This design was run with a modified .lib file in place of the original IHP SG13G2 PDK's. Gate delays, capacitances and power were changed (see the excerpt below), so these are not the results of the original IHP SG13G2. The PDK's .lef, .gds and wire RC files are unchanged.

**src/rtl/led_seq_pkg.sv**
```systemverilog
// Shared types and widths for the LED sequencer.
package led_seq_pkg;

  localparam int PAT_W = 14;
  localparam int LED_W = 16;

  typedef enum logic [1:0] {
    PASS  = 2'b00,
    CHASE = 2'b01,
    BLINK = 2'b10,
    COUNT = 2'b11
  } mode_t;

  // Rotate a pattern left by one position; the top bit wraps into bit 0.
  function automatic logic [PAT_W-1:0] rotl1(input logic [PAT_W-1:0] p);
    return {p[PAT_W-2:0], p[PAT_W-1]};
  endfunction

endpackage

```
**src/rtl/sw_debounce.sv**
```systemverilog
// Switch synchroniser plus whole-vector debouncer.
// The output only takes a new value once the synchronised vector has been
// sampled unchanged on DEBOUNCE_CYCLES consecutive clock edges.
module sw_debounce #(
  parameter int WIDTH           = 16,
  parameter int SYNC_STAGES     = 2,
  parameter int DEBOUNCE_CYCLES = 1_000_000
) (
  input  logic             CLK100MHZ,
  input  logic             rst,
  input  logic [WIDTH-1:0] din,
  output logic [WIDTH-1:0] dout
);

  localparam int CNT_W = $clog2(DEBOUNCE_CYCLES + 1);
  localparam logic [CNT_W-1:0] CNT_MAX = CNT_W'(DEBOUNCE_CYCLES);

  logic [SYNC_STAGES-1:0][WIDTH-1:0] sync_chain;
  logic [WIDTH-1:0]                  sw_s;
  logic [WIDTH-1:0]                  cand;
  logic [CNT_W-1:0]                  cnt;
  logic [CNT_W-1:0]                  cnt_next;

  assign sw_s = sync_chain[SYNC_STAGES-1];

  // Count consecutive identical samples; a fresh value counts as its first sample.
  always_comb begin
    cnt_next = '0;
    if (sw_s != cand) begin
      cnt_next = CNT_W'(1);
    end else if (cnt == CNT_MAX) begin
      cnt_next = cnt;
    end else begin
      cnt_next = cnt + CNT_W'(1);
    end
  end

  // Synchroniser shift, stability tracking and acceptance of the stable vector.
  always_ff @(posedge CLK100MHZ) begin
    if (rst) begin
      sync_chain <= '0;
      cand       <= '0;
      cnt        <= '0;
      dout       <= '0;
    end else begin
      sync_chain <= {sync_chain[SYNC_STAGES-2:0], din};
      cand       <= sw_s;
      cnt        <= cnt_next;
      if (cnt_next == CNT_MAX) begin
        dout <= sw_s;
      end else begin
        dout <= dout;
      end
    end
  end

endmodule

```
**src/rtl/led_sequencer.sv**
```systemverilog
// 16-LED bank controller: debounced switches select a display mode
// (sw[15:14]) and the low 14 LEDs are sequenced on a programmable tick.
module led_sequencer
  import led_seq_pkg::*;
#(
  parameter int TICK_DIV        = 10_000_000,
  parameter int SYNC_STAGES     = 2,
  parameter int DEBOUNCE_CYCLES = 1_000_000
) (
  input  logic             CLK100MHZ,
  input  logic             rst,
  input  logic [LED_W-1:0] sw,
  output logic [LED_W-1:0] LED,
  output logic             tick
);

  localparam int PR_W = $clog2(TICK_DIV);
  localparam logic [PR_W-1:0] PR_LAST = PR_W'(TICK_DIV - 1);

  logic [LED_W-1:0] sw_db;
  mode_t            mode;
  mode_t            mode_req;
  logic             mode_change;
  logic             at_last;
  logic             tick_ev;
  logic [PR_W-1:0]  presc;
  logic [PAT_W-1:0] pattern;
  logic             blink_on;

  sw_debounce #(
    .WIDTH          (LED_W),
    .SYNC_STAGES    (SYNC_STAGES),
    .DEBOUNCE_CYCLES(DEBOUNCE_CYCLES)
  ) u_debounce (
    .CLK100MHZ(CLK100MHZ),
    .rst      (rst),
    .din      (sw),
    .dout     (sw_db)
  );

  // Decode the requested mode and the tick event; a mode change suppresses the tick.
  always_comb begin
    mode_req    = mode_t'(sw_db[15:14]);
    mode_change = (mode_req != mode);
    at_last     = (presc == PR_LAST);
    tick_ev     = at_last && !mode_change;
  end

  assign tick = tick_ev;

  // Mode FSM, prescaler, pattern sequencing and the registered LED drive.
  always_ff @(posedge CLK100MHZ) begin
    if (rst) begin
      mode     <= PASS;
      presc    <= '0;
      pattern  <= '0;
      blink_on <= 1'b0;
      LED      <= '0;
    end else begin
      LED <= {mode, pattern};
      if (mode_change) begin
        mode     <= mode_req;
        presc    <= '0;
        blink_on <= 1'b1;
        case (mode_req)
          PASS:    pattern <= sw_db[PAT_W-1:0];
          CHASE:   pattern <= PAT_W'(1);
          BLINK:   pattern <= sw_db[PAT_W-1:0];
          COUNT:   pattern <= '0;
          default: pattern <= '0;
        endcase
      end else begin
        if (at_last) begin
          presc <= '0;
        end else begin
          presc <= presc + PR_W'(1);
        end
        case (mode)
          PASS: pattern <= sw_db[PAT_W-1:0];
          CHASE: begin
            if (tick_ev) pattern <= rotl1(pattern);
            else         pattern <= pattern;
          end
          BLINK: begin
            // In the on-phase the pattern tracks the switches live.
            if (tick_ev) begin
              blink_on <= !blink_on;
              pattern  <= blink_on ? '0 : sw_db[PAT_W-1:0];
            end else begin
              pattern  <= blink_on ? sw_db[PAT_W-1:0] : '0;
            end
          end
          COUNT: begin
            if (tick_ev) pattern <= pattern + PAT_W'(sw_db[3:0]);
            else         pattern <= pattern;
          end
          default: pattern <= '0;
        endcase
      end
    end
  end

endmodule

```
**config.mk**
```make
export PLATFORM = ihp-sg13g2
export DESIGN_NAME = led_sequencer
export DESIGN_NICKNAME = d
export VERILOG_FILES = /design/src/rtl/led_seq_pkg.sv /design/src/rtl/sw_debounce.sv /design/src/rtl/led_sequencer.sv
export SDC_FILE = /design/constraint.sdc
export NUM_CORES = 1
export LEC_CHECK = 0
export ABC_CLOCK_PERIOD_IN_PS = 1500
export BUFFER_PORTS_ARGS = -buffer_cell sg13g2_buf_2
export CAP_MARGIN = 10
export CORE_MARGIN = 24
export CORE_UTILIZATION = 41
export CTS_CLUSTER_SIZE = 8
export DETAILED_ROUTE_END_ITERATION = 8
export GPL_ROUTABILITY_DRIVEN = 1
export HOLD_SLACK_MARGIN = 0.1
export LIB_FILES = /design/modified/sg13g2_stdcell_typ_1p20V_25C.lib
export PLACE_DENSITY_LB_ADDON = 0.25
export SLEW_MARGIN = 20
export SYNTH_ARGS = -nofsm -noshare
export SYNTH_HDL_FRONTEND = slang
export SYNTH_SLANG_ARGS = --single-unit
```
**constraint.sdc**
```tcl
create_clock -name CLK100MHZ -period 1.5 [get_ports CLK100MHZ]
set_input_delay 0.3 -clock CLK100MHZ [delete_from_list [all_inputs] [get_ports CLK100MHZ]]
set_output_delay 0.3 -clock CLK100MHZ [all_outputs]
set_load 0.01 [all_outputs]
```
**ihp-sg13g2_excerpts/config.mk**
```make
# From ihp-sg13g2/config.mk (excerpt)
# The design's config.mk overrides what is set with ?=.
export DONT_USE_CELLS += \
sg13g2_lgcp_1 \
sg13g2_sighold \
sg13g2_slgcp_1 \
sg13g2_dfrbp_2
export IO_PLACER_V ?= Metal2
export IO_PLACER_H ?= Metal3
export CORE_MARGIN ?= 17.5
export PLACE_DENSITY ?= 0.65
export MIN_ROUTING_LAYER    ?= Metal2
export MAX_ROUTING_LAYER    ?= Metal5
```
**ihp-sg13g2_excerpts/tech.lef**
```lef
# From ihp-sg13g2/lef/sg13g2_tech.lef (excerpt)
LAYER Metal2
  TYPE ROUTING ;
  DIRECTION VERTICAL ;
  PITCH 0.48 ;
  WIDTH 0.20 ;
END Metal2
LAYER Metal3
  TYPE ROUTING ;
  DIRECTION HORIZONTAL ;
  PITCH 0.42 ;
  WIDTH 0.20 ;
END Metal3
LAYER Metal4
  TYPE ROUTING ;
  DIRECTION VERTICAL ;
  PITCH 0.48 ;
  WIDTH 0.20 ;
END Metal4
LAYER Metal5
  TYPE ROUTING ;
  DIRECTION HORIZONTAL ;
  PITCH 0.42 ;
  WIDTH 0.20 ;
END Metal5
# From ihp-sg13g2/lef/sg13g2_stdcell.lef (excerpt)
SITE CoreSite
  CLASS CORE ;
  SIZE 0.48 BY 3.78 ;
END CoreSite
```
**ihp-sg13g2_excerpts/setRC.tcl**
```tcl
# From ihp-sg13g2/setRC.tcl (excerpt)
# kohm/um and pF/um, for estimates until the routed wires are extracted.
set_layer_rc -layer Metal2 -resistance 2.53519E-03 -capacitance 1.69121E-04
set_layer_rc -layer Metal3 -resistance 1.54329E-03 -capacitance 1.82832E-04
set_layer_rc -layer Metal4 -resistance 6.31424E-04 -capacitance 1.66454E-04
set_layer_rc -layer Metal5 -resistance 6.84051E-04 -capacitance 8.57431E-05
set_wire_rc -signal -resistance 2.07259E-03 -capacitance 1.73072E-04
set_wire_rc -clock -resistance 2.48603E-03 -capacitance 1.44812E-04
```
**ihp-sg13g2_excerpts/modified/cells.lib**
```liberty
/* modified .lib: these are not the original PDK's values */
/* An excerpt, not the whole library; the values are the modified ones that the flow read. Cells:
   for some kinds of gate, the type with the most instances after synthesis of the first run. It
   also covers part of the worst setup path after layout of the first run. Some of that path's arcs
   have their delay table, with only the index points near the path's slews and loads. Further
   tables are examples, with their first few index points only. Other cells, attributes and tables
   are omitted. */
/* /design/modified/sg13g2_stdcell_typ_1p20V_25C.lib (modified) */
library (sg13g2_stdcell_typ_1p20V_25C) {
  delay_model : table_lookup;
  capacitive_load_unit (1,pf);
  leakage_power_unit : "1pW";
  time_unit : "1ns";
  voltage_unit : "1V";
  nom_voltage : 1.2;
  power_lut_template (POWER_7x7ds1) {
    variable_1 : input_transition_time;
    variable_2 : total_output_net_capacitance;
  }
  lu_table_template (TIMING_DELAY_7x7ds1) {
    variable_1 : input_net_transition;
    variable_2 : total_output_net_capacitance;
  }
  power_lut_template (passive_POWER_7x1ds1) {
    variable_1 : input_transition_time;
  }
  cell (sg13g2_a21oi_1) {
    area : 9.072;
    cell_leakage_power : 290.772;
    pin (Y) {
      direction : "output";
      function : "!((A1*A2)+B1)";
      max_capacitance : 0.3;
      timing () {
        related_pin : "A1";
        timing_sense : negative_unate;
        timing_type : combinational;
        cell_rise (TIMING_DELAY_7x7ds1) {
          index_1 ("0.0186, 0.0966, 0.174");
          index_2 ("0.001, 0.0234, 0.039");
          values ( \
            "0.0234551, 0.0893515, 0.134368", \
            "0.0363239, 0.105581, 0.15081", \
            "0.0433683, 0.119226, 0.16503" \
          );
        }
      }
    }
    pin (A1) {
      direction : "input";
      capacitance : 0.00268239;
    }
    pin (A2) {
      direction : "input";
      capacitance : 0.00271405;
    }
    pin (B1) {
      direction : "input";
      capacitance : 0.00256168;
    }
  }
  cell (sg13g2_and2_1) {
    area : 9.072;
    cell_leakage_power : 238.065;
    pin (X) {
      direction : "output";
      function : "(A*B)";
      max_capacitance : 0.3;
      timing () {
        related_pin : "A";
        timing_sense : positive_unate;
        timing_type : combinational;
        cell_rise (TIMING_DELAY_7x7ds1) {
          index_1 ("0.0186, 0.0966");
          index_2 ("0.0234, 0.039");
          values ( \
            "0.0918558, 0.121574", \
            "0.114407, 0.144073" \
          );
        }
      }
    }
    pin (A) {
      direction : "input";
      capacitance : 0.00259341;
    }
    pin (B) {
      direction : "input";
      capacitance : 0.00258684;
    }
  }
  cell (sg13g2_and4_1) {
    area : 14.5152;
    pin (X) {
      direction : "output";
      function : "(A*B*C*D)";
      max_capacitance : 0.3;
      timing () {
        related_pin : "A";
        timing_sense : positive_unate;
        timing_type : combinational;
        cell_rise (TIMING_DELAY_7x7ds1) {
          index_1 ("0.0186, 0.0966");
          index_2 ("0.001, 0.0234, 0.039");
          values ( \
            "0.0773724, 0.133722, 0.164708", \
            "0.0978248, 0.154641, 0.185572" \
          );
        }
      }
    }
    pin (A) {
      direction : "input";
      capacitance : 0.00241717;
    }
    pin (B) {
      direction : "input";
      capacitance : 0.00254571;
    }
    pin (C) {
      direction : "input";
      capacitance : 0.00254101;
    }
    pin (D) {
      direction : "input";
      capacitance : 0.00254913;
    }
  }
  cell (sg13g2_buf_1) {
    area : 7.2576;
    cell_leakage_power : 168.785;
    pin (X) {
      direction : "output";
      function : "A";
      max_capacitance : 0.3;
    }
    pin (A) {
      direction : "input";
      capacitance : 0.00258026;
    }
  }
  cell (sg13g2_buf_2) {
    area : 9.072;
    pin (X) {
      direction : "output";
      function : "A";
      max_capacitance : 0.6;
      timing () {
        related_pin : "A";
        timing_sense : positive_unate;
        timing_type : combinational;
        cell_rise (TIMING_DELAY_7x7ds1) {
          index_1 ("0.0186, 0.0966, 0.174");
          index_2 ("0.001, 0.0468");
          values ( \
            "0.0313982, 0.0706731", \
            "0.0523647, 0.0922449", \
            "0.0659305, 0.10664" \
          );
        }
      }
    }
    pin (A) {
      direction : "input";
      capacitance : 0.00298596;
    }
  }
  cell (sg13g2_dfrbpq_1) {
    area : 48.9888;
    cell_leakage_power : 1266.08;
    pin (Q) {
      direction : "output";
      function : "IQ";
      max_capacitance : 0.3;
      timing () {
        related_pin : "CLK";
        timing_sense : non_unate;
        timing_type : rising_edge;
        cell_rise (TIMING_DELAY_7x7ds1) {
          index_1 ("0.0186, 0.0966, 0.174");
          index_2 ("0.001, 0.0234");
          values ( \
            "0.131302, 0.186107", \
            "0.162862, 0.21815", \
            "0.184424, 0.23961" \
          );
        }
      }
    }
    pin (CLK) {
      direction : "input";
      capacitance : 0.00265889;
      internal_power () {
        rise_power (passive_POWER_7x1ds1) {
          index_1 ("0.0186, 0.0966, 0.174");
          values ( \
            "0.0134771, 0.0130058, 0.013038" \
          );
        }
      }
    }
    pin (D) {
      direction : "input";
      capacitance : 0.00136284;
    }
    pin (RESET_B) {
      direction : "input";
      capacitance : 0.00488319;
    }
    ff (IQ,IQN) {
      clear : "RESET_B'";
      clocked_on : "CLK";
      next_state : "D";
    }
  }
  cell (sg13g2_inv_1) {
    area : 5.4432;
    cell_leakage_power : 127.266;
    pin (Y) {
      direction : "output";
      function : "!(A)";
      max_capacitance : 0.3;
      timing () {
        related_pin : "A";
        timing_sense : negative_unate;
        timing_type : combinational;
        cell_rise (TIMING_DELAY_7x7ds1) {
          index_1 ("0.0186, 0.0966");
          index_2 ("0.001, 0.0234");
          values ( \
            "0.0168631, 0.0696155", \
            "0.0326634, 0.104451" \
          );
        }
      }
    }
    pin (A) {
      direction : "input";
      capacitance : 0.0029248;
    }
  }
  cell (sg13g2_mux2_1) {
    area : 18.144;
    cell_leakage_power : 468.044;
    pin (X) {
      direction : "output";
      function : "(!S*A0)+(S*A1)";
      max_capacitance : 0.3;
      timing () {
        related_pin : "A0";
        timing_sense : positive_unate;
        timing_type : combinational;
        cell_rise (TIMING_DELAY_7x7ds1) {
          index_1 ("0.0186, 0.0966, 0.174");
          index_2 ("0.001, 0.0234");
          values ( \
            "0.0567666, 0.107509", \
            "0.0822841, 0.133266", \
            "0.0996486, 0.151272" \
          );
        }
      }
    }
    pin (A0) {
      direction : "input";
      capacitance : 0.00305861;
    }
    pin (A1) {
      direction : "input";
      capacitance : 0.00317307;
    }
    pin (S) {
      direction : "input";
      capacitance : 0.00555534;
    }
  }
  cell (sg13g2_nand2_1) {
    area : 7.2576;
    cell_leakage_power : 113.744;
    pin (Y) {
      direction : "output";
      function : "!(A*B)";
      max_capacitance : 0.3;
    }
    pin (A) {
      direction : "input";
      capacitance : 0.00259734;
    }
    pin (B) {
      direction : "input";
      capacitance : 0.00268031;
    }
  }
  cell (sg13g2_nand4_1) {
    area : 10.8864;
    pin (Y) {
      direction : "output";
      function : "!(A*B*C*D)";
      max_capacitance : 0.3;
      timing () {
        related_pin : "C";
        timing_sense : negative_unate;
        timing_type : combinational;
        cell_fall (TIMING_DELAY_7x7ds1) {
          index_1 ("0.0186, 0.0966");
          index_2 ("0.001, 0.0234");
          values ( \
            "0.0633518, 0.205691", \
            "0.083872, 0.229682" \
          );
        }
      }
    }
    pin (A) {
      direction : "input";
      capacitance : 0.00258393;
    }
    pin (B) {
      direction : "input";
      capacitance : 0.00270931;
    }
    pin (C) {
      direction : "input";
      capacitance : 0.00272616;
    }
    pin (D) {
      direction : "input";
      capacitance : 0.00269941;
    }
  }
  cell (sg13g2_nor2_1) {
    area : 7.2576;
    pin (Y) {
      direction : "output";
      function : "!(A+B)";
      max_capacitance : 0.3;
      timing () {
        related_pin : "B";
        timing_sense : negative_unate;
        timing_type : combinational;
        cell_rise (TIMING_DELAY_7x7ds1) {
          index_1 ("0.0186, 0.0966, 0.174");
          index_2 ("0.001, 0.0234, 0.039");
          values ( \
            "0.0184307, 0.0872997, 0.134148", \
            "0.0303255, 0.105658, 0.152558", \
            "0.0367506, 0.122953, 0.170523" \
          );
        }
      }
    }
    pin (A) {
      direction : "input";
      capacitance : 0.00319271;
    }
    pin (B) {
      direction : "input";
      capacitance : 0.00306501;
    }
  }
  cell (sg13g2_nor2b_1) {
    area : 9.072;
    cell_leakage_power : 347.789;
    pin (Y) {
      direction : "output";
      function : "!(A+!B_N)";
      max_capacitance : 0.3;
      internal_power () {
        related_pin : "B_N";
        rise_power (POWER_7x7ds1) {
          index_1 ("0.0186, 0.0966, 0.174");
          index_2 ("0.001, 0.0234, 0.039");
          values ( \
            "0.0080768, 0.00838642, 0.00836431", \
            "0.00789238, 0.00828868, 0.0084621", \
            "0.00783064, 0.00819465, 0.00820728" \
          );
        }
      }
    }
    pin (A) {
      direction : "input";
      capacitance : 0.00306965;
    }
    pin (B_N) {
      direction : "input";
      capacitance : 0.00237923;
    }
  }
  cell (sg13g2_o21ai_1) {
    area : 9.072;
    cell_leakage_power : 225.419;
    pin (Y) {
      direction : "output";
      function : "!((A1+A2)*B1)";
      max_capacitance : 0.3;
      timing () {
        related_pin : "A1";
        timing_sense : negative_unate;
        timing_type : combinational;
        cell_rise (TIMING_DELAY_7x7ds1) {
          index_1 ("0.0186, 0.0966, 0.174");
          index_2 ("0.001, 0.0234");
          values ( \
            "0.0334207, 0.111813", \
            "0.0476741, 0.128016", \
            "0.056942, 0.141882" \
          );
        }
      }
    }
    pin (A1) {
      direction : "input";
      capacitance : 0.00296696;
    }
    pin (A2) {
      direction : "input";
      capacitance : 0.00293973;
    }
    pin (B1) {
      direction : "input";
      capacitance : 0.00282447;
    }
  }
  cell (sg13g2_or2_1) {
    area : 9.072;
    cell_leakage_power : 294.131;
    pin (X) {
      direction : "output";
      function : "(A+B)";
      max_capacitance : 0.3;
      timing () {
        related_pin : "A";
        timing_sense : positive_unate;
        timing_type : combinational;
        cell_rise (TIMING_DELAY_7x7ds1) {
          index_1 ("0.0186, 0.0966, 0.174");
          index_2 ("0.001, 0.0234, 0.039");
          values ( \
            "0.0383294, 0.0831919, 0.112726", \
            "0.0636007, 0.108819, 0.13839", \
            "0.079898, 0.125708, 0.15525" \
          );
        }
      }
    }
    pin (A) {
      direction : "input";
      capacitance : 0.00254281;
    }
    pin (B) {
      direction : "input";
      capacitance : 0.00236603;
    }
  }
  cell (sg13g2_tiehi) {
    area : 7.2576;
    cell_leakage_power : 145.746;
    pin (L_HI) {
      direction : "output";
      function : "1";
    }
  }
  cell (sg13g2_xor2_1) {
    area : 14.5152;
    cell_leakage_power : 308.644;
    pin (X) {
      direction : "output";
      function : "(A^B)";
      max_capacitance : 0.3;
      timing () {
        related_pin : "A";
        timing_sense : non_unate;
        timing_type : combinational;
        cell_rise (TIMING_DELAY_7x7ds1) {
          index_1 ("0.0186, 0.0966, 0.174");
          index_2 ("0.001, 0.0234");
          values ( \
            "0.0540281, 0.175414", \
            "0.0803524, 0.205866", \
            "0.096462, 0.2315" \
          );
        }
      }
      internal_power () {
        related_pin : "B";
        rise_power (POWER_7x7ds1) {
          index_1 ("0.0186, 0.0966, 0.174");
          index_2 ("0.001, 0.0234");
          values ( \
            "0.00853478, 0.00803189", \
            "0.00769779, 0.00763111", \
            "0.00751085, 0.00753628" \
          );
        }
      }
    }
    pin (A) {
      direction : "input";
      capacitance : 0.00580272;
    }
    pin (B) {
      direction : "input";
      capacitance : 0.00518697;
    }
  }
}
```
(results with the modified .lib)
Cells and area after synthesis of the first run, for the excerpt's cell types
- cells by type (cell type ; number ; area of all instances (um^2)):
    dfrbpq_1 ; 141 ; 6907.4
    nor2b_1 ; 86 ; 780.2
    nor2_1 ; 79 ; 573.4
    xor2_1 ; 42 ; 609.6
    nand2_1 ; 40 ; 290.3
    buf_1 ; 35 ; 254.0
    a21oi_1 ; 31 ; 281.2
    o21ai_1 ; 21 ; 190.5
    mux2_1 ; 19 ; 344.7
    inv_1 ; 18 ; 98.0
    nand4_1 ; 16 ; 174.2
    and2_1 ; 9 ; 81.6
    or2_1 ; 9 ; 81.6
    and4_1 ; 3 ; 43.5
    buf_2 ; 3 ; 27.2
    tiehi ; 1 ; 7.3
    types not in the excerpt (16) ; 138 ; 1629.1
    total ; 691 ; 12373.9

Cell delays on the worst setup path of the routed design of the first run
Loads are pin plus wire capacitance. Wire resistance can move a delay away from a plain table lookup.
- kind: register to output
- clock arrival at the launching flip-flop: 0.1938 ns
- arc by arc (cell type ; pins ; transitions ; input wire delay (ns) ; input slew (ns) ; fanout ; load capacitance (pF) ; cell delay (ns) ; output arrival (ns)):
    dfrbpq_1 ; CLK -> Q ; rise -> rise ; 0.0000 ; 0.0128 ; 5 ; 0.0199 ; 0.1751 ; 0.3689
    and4_1 ; A -> X ; rise -> rise ; 0.0001 ; 0.0740 ; 5 ; 0.0230 ; 0.1473 ; 0.5164
    and2_1 ; A -> X ; rise -> rise ; 0.0003 ; 0.0770 ; 6 ; 0.0267 ; 0.1149 ; 0.6316
    nand4_1 ; C -> Y ; rise -> fall ; 0.0004 ; 0.0791 ; 2 ; 0.0153 ; 0.1715 ; 0.8034
    nor2_1 ; B -> Y ; fall -> rise ; 0.0003 ; 0.1630 ; 3 ; 0.0208 ; 0.1102 ; 0.9140
    buf_2 ; A -> X ; rise -> rise ; 0.0004 ; 0.1058 ; 1 ; 0.0125 ; 0.0640 ; 0.9784
- arrival: 0.9785 ns
- data required time: 1.2000 ns
- setup slack: 0.2215 ns

(results with the modified .lib)
==> results of run 1 <==
flip-flops by register name, indices dropped and copies added, names as in the netlist:
name                   flops
presc                     24
u_debounce.cnt            20
LED                       16
u_debounce.cand           16
u_debounce.dout           16
u_debounce.sw_s           16
u_debounce.sync_chain     16
pattern                   14
mode                       2
blink_on                   1
synthesized netlist by cell type:
master,number
a21o_1,6
a21oi_1,31
a221oi_1,11
a22oi_1,7
and2_1,9
and3_1,3
and4_1,3
buf_1,35
buf_16,1
buf_2,3
buf_4,2
dfrbpq_1,141
inv_1,18
mux2_1,19
nand2_1,40
nand2b_1,12
nand3_1,30
nand3b_1,5
nand4_1,16
nor2_1,79
nor2b_1,86
nor2b_2,1
nor3_1,14
nor3_2,1
nor4_1,15
nor4_2,1
o21ai_1,21
or2_1,9
or3_1,1
tiehi,1
xnor2_1,28
xor2_1,42
cells in the final DEF, fill, tap and decap left out, drive strengths merged:
| cell | instances |
|---|---|
| mux2 | 19 |
| dfrbpq | 141 |
| a22oi | 7 |
| nand2 | 40 |
| xnor2 | 28 |
| and3 | 3 |
| buf | 130 |
| tiehi | 141 |
| nand3 | 30 |
| a21o | 6 |
| nor4 | 16 |
| a221oi | 11 |
| nand2b | 12 |
| and2 | 9 |
| nor2 | 79 |
| xor2 | 42 |
| and4 | 3 |
| o21ai | 21 |
| nor2b | 87 |
| or3 | 1 |
| nand3b | 5 |
| a21oi | 31 |
| or2 | 9 |
| nor3 | 15 |
| nand4 | 16 |
| inv | 31 |
layout make-up:
class	count	area [sq um]
repair buffers	81	651.4
tie cells	141	1023
inverters	18	97.98
multi-input cells	490	5006
fillers	1683	14210
clock buffers	49	1504
clock inverters	13	70.76
flip-flops and latches	141	6907
stage by stage:
step	worst slack [ns]	power, W	area, sq um
2_1_floorplan	0.4291	0.006500	13390
3_3_place_gp	0.2877	0.006548	13690
3_5_place_dp	0.2629	0.006549	13690
4_1_cts	0.1864	0.01236	15260
5_1_grt	0.1047	0.01257	15260
6_report	0.2215	0.01229	15260
layer usage:
metal	routed length [um]	vias up	track usage	part of all wire
Metal4	362	0	0	0.019
Metal5	0	-	0	0
Metal1	-	2768	-	-
Metal3	8128	65	0.08671	0.43
Metal2	10360	2095	0.1315	0.55
logic make-up after synthesis:
kind of cell,count (synthesis),share of synthesized area
AO/OA/AOI/OAI,76,0.06332
XOR/XNOR,70,0.08211
buffers and inverters,59,0.03666
flip-flops,141,0.5582
multiplexers,19,0.02786
other,1,0.0005865
AND/OR/NAND/NOR,325,0.2312
final timing paths:
path / endpoint / cells past startpoint / slack (ns)
min: u_debounce.sync_chain[11]$_SDFF_PP0_ / 2 / 0.18
max: tick / 5 / 0.22
min reg2reg: u_debounce.sw_s[5]$_SDFF_PP0_ / 1 / 0.19
max reg2reg: u_debounce.dout[8]$_SDFFE_PP0P_ / 9 / 0.26
power by group through the flow:
stage / combinational (W) / clock, W / sequential (W)
floorplan: 0.000148 / 0 / 0.00635
global placement: 0.000192 / 0 / 0.00636
detailed placement: 0.000192 / 0 / 0.00636
CTS: 0.000193 / 0.00584 / 0.00633
global route: 0.000219 / 0.00602 / 0.00633
finish: 0.000195 / 0.00577 / 0.00633
==> key figures, run 1 <==
Drt
  • Per-cell routed wire length: 20.20 um
  • Via count: 4928
  • DR iter-0 viols: 165
  • Vias per std cell: 5.282
  • Post-route DRC: 0
  • Drt pass-1 iters: 4
  • DRT antenna net count: 0
  • WL final: 18850 um

Critical path
  • Crit Path Class: flop to output pin
  • CP arrival: roughly 0.98 ns
  • CP delay by family, top: simple AND/OR/NAND/NOR gates
  • Crit path buf inv count: 1
  • Worst path slowest cell: dfrbpq_1
  • Crit-path max cell delay: 0.18 ns
  • Setup crit end kind: output pin
  • Worst Path Required: 1.20 ns
  • Startpoint Class: flop
  • Worst r2r src: u_debounce.cnt[1]$_SDFF_PP0_
  • Worst setup startpoint: presc[0]$_SDFF_PP0_
  • Crit-path max FO: 6
  • CP Cell Sequence: and4_1 > and2_1 > nand4_1 > nor2_1 > buf_2

Placement
  • HPWL after DPL: 13940 um
  • Cells after DPL: 871
  • Routability cong.: between 0.4 and 0.5
  • Port Buf Inserts: 34

Power
  • Int Power: 0.01079 W
  • Clock power frac: 0.469
  • NetSw: 0.001496 W
  • P_leak: 2336 nW
  • Pwr dens: 805.4 nW/um^2
  • Peak VDD IR: 0.01547 V
  • Switching share of power: 0.1217
  • Sequential share of power: 0.515
  • Combinational fraction of design power: 0.016

Cells and area
  • Syn-to-layout area delta: 23.33%
  • Layout net count: 940
  • Diodes inserted: 0
  • Final core occ: 0.5178
  • Fin cells: 933
  • Share of cells above drive strength 1: 0.09325

Global routing
  • First-pass GRT wire length: 30820 um
  • Via count of the first global-routing pass: 5138
  • Antenna violations before repair: 0
  • Largest net degree at the start of global routing: 17
  • All-Layer GR Usage: 0.05337
  • Grt ovf: 0

CTS
  • H-tree levels: 5
  • Max clock buf depth: 3
  • Hold buffers post-CTS: 0
  • CTS Root Cell: buf_8
  • Worst-Skew Late Latency: 0.21 ns
  • Post-CTS Resized: 0
  • CTS tree: built
  • Sink Count: 141
  • Worst-path clk slew: around 0.01 ns
  • Total CTS buffers: 49
  • Setup repair bufs after CTS: 0

STA
  • Fmax: about 780 MHz
  • Slew Viols, Final: 0
  • Crit share post-route: 0.8524
  • Final setup violation count: 0
  • Final setup TNS: 0 ns
  • Max-fanout violation count: 1
  • Final hold vios: 0
  • Normalized max-slew margin: 0.9019
  • Worst-margin pin slew: about 0.25 ns
  • RSZ-0062 raised after global routing: false
  • Period minus WS final: roughly 1.3 ns
  • Clock skew: between 0.015 and 0.02 ns
  • Worst hold slack: 0.1793 ns

Synthesis
  • Synthesized cell area: 12370 sq um
  • Synth area leader: dfrbpq_1
  • Average cell area after synthesis: 17.91 sq um
  • Largest cells by area after synthesis: dfrbpq_1 56%, nor2b_1 6.3%, xor2_1 4.9%
  • Syn Inst Count: 691
  • Synth cell types: 32
  • #FFs+latches synth: 141
  • Synth warn: 1
  • Synth top area share: 0.5582
  • Post-synthesis sequential area ratio: 0.5582

Status
  • Failing checks: fanout limit
  • Outcome: finished, violations left

Floorplan
  • Die area: 49160 sq um
  • Die height: between 200 and 250 um
  • Core area: between 20000 and 30000 sq um
  • Die Span X: 221.7 um
  • Ports: 35
  • Tap Count: 0
  • Site Rows: 45
  • Initial core utilization: 0.4198

Hold path
  • Min-delay src: sw[11]
  • Worst hold-check path type: primary input to flop

Flow run
  • # Max-Cap Violations: 0
Power figures use the tool's default switching activity.
==> run 2: changes to the inputs <==
- ABC_AREA: unset -> 1
- CELL_PAD_IN_SITES_DETAIL_PLACEMENT: unset -> 2
- CELL_PAD_IN_SITES_GLOBAL_PLACEMENT: unset -> 2
(results with the modified .lib)
==> run 2 against run 1 <==
Against the previous run:
- the run still ends with fanout limit unresolved
- combinational power up 23%
- utilization rose by 1.1 points
- worst hold slack improved by 0.012 ns
- maximum frequency fell by 4.9%
- critical path type is now flop to flop
==> key figures, run 2 <==
Global routing
  • First-pass GRT wire length: 40040 um
  • Largest net degree at the start of global routing: 17
  • Via count of the first global-routing pass: 6068
  • Antenna violations before repair: 0
  • Grt ovf: 0
  • All-Layer GR Usage: 0.07037

STA
  • Fmax: 743.6 MHz
  • Worst-margin pin slew: 0.2071 ns
  • Final setup TNS: 0 ns
  • Worst hold slack: approximately 0.19 ns
  • Final WS setup: 0.1552 ns
  • Slew Viols, Final: 0
  • Final setup violation count: 0
  • Period minus WS final: 1.345 ns
  • Final hold vios: 0
  • Normalized max-slew margin: 0.9174
  • Clock skew: around 0.0077 ns
  • RSZ-0062 raised after global routing: false
  • Crit share post-route: 0.8965
  • Max-fanout violation count: 1

Placement
  • HPWL after DPL: 18160 um
  • Port Buf Inserts: 34
  • Pre-CTS WS: 0.07771 ns
  • Routability cong.: 0.5098

Synthesis
  • Compound-cell area share of the yosys netlist: 0.1012
  • Commonest cells post-synth: 148 x nor2_1, 141 x dfrbpq_1, 84 x inv_1, 80 x nor2b_1, 48 x nor3_1
  • Synthesized cell area: ~12000 sq um
  • Synth area leader: dfrbpq_1
  • Top-count cell post-synth: nor2_1
  • #FFs+latches synth: 141
  • Largest cells by area after synthesis: dfrbpq_1 57%, nor2_1 8.9%, nor2b_1 6.0%
  • Combinational family with the most area after synthesis: simple AND/OR/NAND/NOR gates
  • Post-synthesis simple-gate area fraction: 0.2676
  • Post-synthesis mux area share: 0
  • Dominant synthesized flop cell: dfrbpq_1
  • Post-synthesis sequential area ratio: 0.5692
  • Syn Inst Count: 748
  • Synth warn: 1
  • Synth top area share: 0.5692
  • Synth cell types: 26
  • XOR/XNOR Fraction of Synth Area: 0.004784
  • Average cell area after synthesis: 16.23 sq um

Drt
  • Vias per std cell: 5.451
  • DR iter-0 viols: 197
  • Drt pass-1 iters: 4
  • Per-cell routed wire length: 24.62 um
  • Post-route DRC: 0
  • WL final: 24590 um
  • Via count: 5446
  • DRT antenna net count: 0

Critical path
  • CP arrival: 1.45 ns
  • Startpoint Class: flop
  • Setup crit end kind: flop
  • Crit Path Class: flop to flop
  • Crit-path max FO: 8
  • Worst Path Required: 1.60 ns

CTS
  • H-tree levels: 5
  • Worst-Skew Late Latency: around 0.20 ns
  • Max clock buf depth: 3
  • Sink Count: 141
  • Worst-path clk slew: 0.01 ns
  • CTS tree: built
  • CTS Root Cell: buf_8
  • Total CTS buffers: just under 50

Cells and area
  • Share of cells above drive strength 1: 0.1291
  • Max FFs per register: 24
  • Top Registers: presc: 24 flops, u_debounce.cnt: 20 flops
  • Diodes inserted: 0
  • Most common cell after layout, fill and taps aside: nor2_1
  • Most flops, register: presc
  • Syn-to-layout area delta: 24.44%
  • Most frequent cells in the layout: 148 x nor2_1, 141 x dfrbpq_1, 141 x tiehi, 97 x inv_1, 80 x nor2b_1
  • Layout net count: 1006

Hold path
  • Worst hold-check path type: primary input to flop

Power
  • Pwr dens: 817.2 nW/um^2
  • Clock power frac: 0.468
  • Switching share of power: 0.1251
  • Combinational fraction of design power: 0.019
  • NetSw: 0.001544 W
  • Int Power: 0.01080 W
  • Sequential share of power: 0.513
  • P_leak: 2181 nW
  • Peak VDD IR: 0.01421 V
  • Total power: between 0.01 and 0.015 W

Floorplan
  • Die Span X: approximately 220 um
  • Ports: 35
  • Initial core utilization: 0.4246
  • Core area: approximately 29000 sq um
  • Tap Count: 0
  • Die area: between 40000 and 50000 sq um
  • Site Rows: 44
  • Die height: 220.1 um

Status
  • Outcome: finished, violations left
  • Failing checks: fanout limit

Flow run
  • # Max-Cap Violations: 0
[run 2: changes by cell type in the layout (fill, tap and decap cells not counted), sizes merged, moves of 14 or more]
cell / before / now
nand2: 40 / 64
nor2: 79 / 149
xnor2: 28 / 4
a21oi: 31 / 45
nand4: 16 / 0
o21ai: 21 / 39
xor2: 42 / 0
nand3: 30 / 5
inv: 31 / 97
nor3: 15 / 52
mux2: 19 / 0
[run 2: path summary, 6_finish.rpt]
kind / startpoint / slack, ns / depth (start not counted) / end
hold reg to reg: u_debounce.sync_chain[6]$_SDFF_PP0_ / 0.19 / 1 / u_debounce.sw_s[6]$_SDFF_PP0_
hold / removal: sw[8] / 0.19 / 2 / u_debounce.sync_chain[8]$_SDFF_PP0_
setup / recovery: u_debounce.cnt[2]$_SDFF_PP0_ / 0.16 / 16 / u_debounce.dout[11]$_SDFFE_PP0P_
setup reg to reg: u_debounce.cnt[2]$_SDFF_PP0_ / 0.16 / 16 / u_debounce.dout[11]$_SDFFE_PP0P_
[run 2: kinds of logic (layout without fill, tap and decap cells)]
kind of cell / Yosys count / after routing
other: 1 / 141
and+or+nand+nor: 372 / 372
DFF: 141 / 141
buffers and inverters: 109 / 220
AOI/OAI and AO/OA: 121 / 121
xor gates and xnor gates: 4 / 4
[run 2: per-stage QoR]
step | util | std cells | cell area, sq um
floorplan | - | 888 | 13150
global placement | 0.4718 | 931 | 13480
detailed placement | 0.4718 | 931 | 13480
CTS | 0.5269 | 993 | 15060
global route | 0.5284 | 999 | 15100
finish | 0.5284 | 999 | 15100
[run 2: worst max-delay path, cell delays in order (launching register included)]
cell,delay [ns]
dfrbpq_1,0.18
inv_1,0.07
nor4_2,0.06
buf_2,0.06
nand2_2,0.05
nor4_2,0.11
nand2_2,0.07
nor4_2,0.08
nand2_2,0.05
nor3_2,0.07
a21oi_1,0.05
nor3_2,0.06
nand2_2,0.05
nor3_2,0.10
buf_1,0.11
o21ai_1,0.05
nor2b_1,0.03
[run 2: power by group through the flow]
stage                     sequential [W]  combinational, W  clock [W]
after floorplan                  0.00635          0.000167          0
after global placement           0.00635          0.000219          0
after detailed placement         0.00635          0.000228          0
after CTS                        0.00633          0.000234    0.00584
after global routing             0.00633          0.000268    0.00603
final                            0.00633          0.000240    0.00577
[run 2: repair_timing]
action | 4_1_cts | 5_1_grt
setup buffers | 0 | 6
hold buffers | 0 | 0
resized for setup | 0 | 0
setup endpoints to repair | 0 | 16
[run 2: layout make-up]
cell class | instances | area [sq um]
Fill cell | 1798 | 13480
Inverter | 84 | 457.2
Clock inverter | 13 | 70.76
Clock buffer | 49 | 1504
Tie cell | 141 | 1023
Multi-Input combinational cell | 497 | 4534
Sequential cell | 141 | 6907
Timing Repair Buffer | 74 | 606.0
[run 2: routing by layer]
layer	global-route usage	part of all wire	routed length, um	up-vias
Metal1	-	-	-	2899
Metal2	0.1909	0.59	14610	2484
Metal3	0.1006	0.39	9532	61
Metal4	0	0.018	451	2
Metal5	0	0.000041	1	-
==> run 3: changes to the inputs <==
- CORE_ASPECT_RATIO: unset -> 0.8
(results with the modified .lib)
==> run 3 against run 2 <==
Against the previous run:
- the run still ends with fanout limit unresolved
- largest cell class unchanged
- count of clock-buffer cells in the layout is the same
- global-route usage grew 0.10 points
- flip-flop and latch count is the same
- via count grew 1.2%
==> key figures, run 3 (synthesis results as in run 2) <==
Status
  • Outcome: finished, violations left
  • Failing checks: fanout limit

CTS
  • CTS Root Cell: buf_8
  • Hold buffers post-CTS: 0
  • H-tree levels: 5
  • Worst-Skew Late Latency: 0.20 ns
  • Max clock buf depth: 3
  • Sink Count: between 100 and 150
  • CTS tree: built
  • Worst-path clk slew: approximately 0.010 ns
  • Total CTS buffers: a little under 50

Placement
  • Post-DP Area: 13510 sq um
  • Port Buf Inserts: 34
  • Routability cong.: around 0.48
  • HPWL after DPL: between 15000 and 20000 um

STA
  • Slew Viols, Final: 0
  • Final hold vios: 0
  • Fmax: between 600 and 700 MHz
  • Final setup violation count: 0
  • Normalized max-slew margin: 0.9111
  • Period minus WS final: 1.444 ns
  • Worst-margin pin slew: about 0.22 ns
  • Max-fanout violation count: 1
  • Clock skew: 0.005531 ns
  • Crit share post-route: 0.9629
  • RSZ-0062 raised after global routing: true

Drt
  • Vias per std cell: 5.458
  • Metal3 wire len: 10920 um
  • Per-cell routed wire length: 25.92 um
  • Via count: 5513
  • Wl on Metal2: 14750 um
  • Drt pass-1 iters: 4
  • WL final: 26180 um
  • DRT antenna net count: 0
  • Post-route DRC: 0
  • DR iter-0 viols: 229
  • Metal4 wire len: 461 um

Floorplan
  • Die area: 48520 sq um
  • Die height: 201.9 um
  • Tap Count: 0
  • Ports: 35
  • Core area: 29030 sq um
  • Initial core utilization: 0.4181
  • Die Span X: 240.4 um
  • Site Rows: 40

Hold path
  • Hold Path Cell Cnt: 2
  • End of the worst hold path: u_debounce.sync_chain[11]$_SDFF_PP0_
  • Min-delay src: sw[11]
  • Worst hold-check path type: primary input to flop

Critical path
  • Worst R2R End: u_debounce.dout[14]$_SDFFE_PP0P_
  • Crit Path Class: flop to flop
  • Worst Path Required: 1.60 ns
  • Worst r2r src: u_debounce.cnt[2]$_SDFF_PP0_
  • Crit-path max FO: 8
  • Setup crit end kind: flop
  • Startpoint Class: flop
  • CP arrival: 1.54 ns
  • R2R Setup Slk: 0.06 ns
  • Reg2Reg Depth: 17

Global routing
  • Metal2 usage: 0.1815
  • First-pass GRT wire length: approximately 40000 um
  • Grt ovf: 0
  • Busiest grt layer: Metal2
  • Metal3 global-route usage: 0.1111
  • Via count of the first global-routing pass: 6102
  • Largest net degree at the start of global routing: 17
  • All-Layer GR Usage: 0.07138
  • Metal4 Usage GRT: 0
  • Antenna violations before repair: 0

Power
  • Peak VDD IR: 0.01092 V
  • Pwr dens: 813.8 nW/um^2
  • P_leak: 2230 nW

Cells and area
  • Max FFs per register: 24
  • Diodes inserted: 0
  • Final core occ: 0.5246
  • Most frequent cells in the layout: 148 x nor2_1, 141 x dfrbpq_1, 141 x tiehi, 97 x inv_1, 80 x nor2b_1
  • Syn-to-layout area delta: 25.49%
  • Top Registers: presc: 24 flops, u_debounce.cnt: 20 flops
  • Share of cells above drive strength 1: 0.1297
  • Filler Cells Inserted: approximately 1900
  • Most flops, register: presc
  • Layout net count: just over 1000
  • Most common cell after layout, fill and taps aside: nor2_1
  • Final instance area: 15230 sq um

Flow run
  • # Max-Cap Violations: 0
run 3: changes by cell type in the layout (fill, tap and decap cells not counted), sizes merged:
cell / previous run / this run
buf: 123 / 134
run 3: through the flow:
stage | power (W) | hold slack [ns] | setup WS [ns] | instances | TNS, ns
floorplan | 0.006515 | 0.1849 | 0.3550 | 888 | 0
global placement | 0.006569 | 0.1865 | 0.1367 | 932 | 0
detailed placement | 0.006579 | 0.1872 | 0.04232 | 932 | 0
CTS | 0.01243 | 0.1635 | 0.001303 | 995 | 0
global route | 0.01268 | 0.1650 | -0.04376 | 1010 | -0.4340
finish | 0.01239 | 0.1881 | 0.05558 | 1010 | 0
run 3: worst max-delay path, stage by stage (launching register included):
cell and delay (ns):
dfrbpq_1 0.17, inv_1 0.07, nor4_2 0.13, nand3_1 0.15, nor4_2 0.08, nand2_2 0.06, nor4_2 0.11, buf_1 0.06
nor3_1 0.03, nor3_1 0.06, nand2_1 0.05, nor2_1 0.04, nand2_2 0.04, nor3_2 0.07, buf_8 0.05, buf_1 0.08
a21oi_1 0.05, nor2_1 0.03
run 3: repair_timing:
action / 4_1_cts / 5_1_grt
setup buffers: 1 / 15
endpoints found under the setup margin: 10 / 17
resized for setup: 0 / 1
pin swaps: 2 / 7
run 3: layout make-up:
| type | count | area (sq um) | share of cell area |
|---|---|---|---|
| clock buffers | 49 | 1504 | 0.09876 |
| tie cells | 141 | 1023 | 0.06719 |
| flip-flops and latches | 141 | 6907 | 0.4535 |
| multi-input cells | 497 | 4545 | 0.2984 |
| repair buffers | 85 | 722.1 | 0.04741 |
| clock inverters | 13 | 70.76 | 0.004646 |
| inverters | 84 | 457.2 | 0.03002 |
run 3: report_power, final:
group / internal [W] / total, W / switching (W)
clock network: 0.00438 / 0.00583 / 0.00144
registers: 0.00631 / 0.00633 / 0.0000165
logic: 0.000103 / 0.000238 / 0.000135
run 3: worst max-delay path by stage:
stage,start,to,slack (ns),depth (start not counted)
2_1_floorplan,u_debounce.cnt[1]$_SDFF_PP0_,u_debounce.dout[2]$_SDFFE_PP0P_,0.35,14
3_3_place_gp,u_debounce.cnt[1]$_SDFF_PP0_,u_debounce.dout[15]$_SDFFE_PP0P_,0.14,14
3_5_place_dp,u_debounce.cnt[1]$_SDFF_PP0_,u_debounce.dout[15]$_SDFFE_PP0P_,0.04,15
4_1_cts,u_debounce.cnt[1]$_SDFF_PP0_,u_debounce.dout[14]$_SDFFE_PP0P_,0.001,15
5_1_grt,u_debounce.cnt[0]$_SDFF_PP0_,u_debounce.dout[14]$_SDFFE_PP0P_,-0.04,15
6_report,u_debounce.cnt[2]$_SDFF_PP0_,u_debounce.dout[14]$_SDFFE_PP0P_,0.06,17
run 3: metal layers:
metal,share of wire,vias up
Metal1,-,2915
Metal2,0.56,2519
Metal3,0.42,75
Metal4,0.018,4
Metal5,0.0017,-
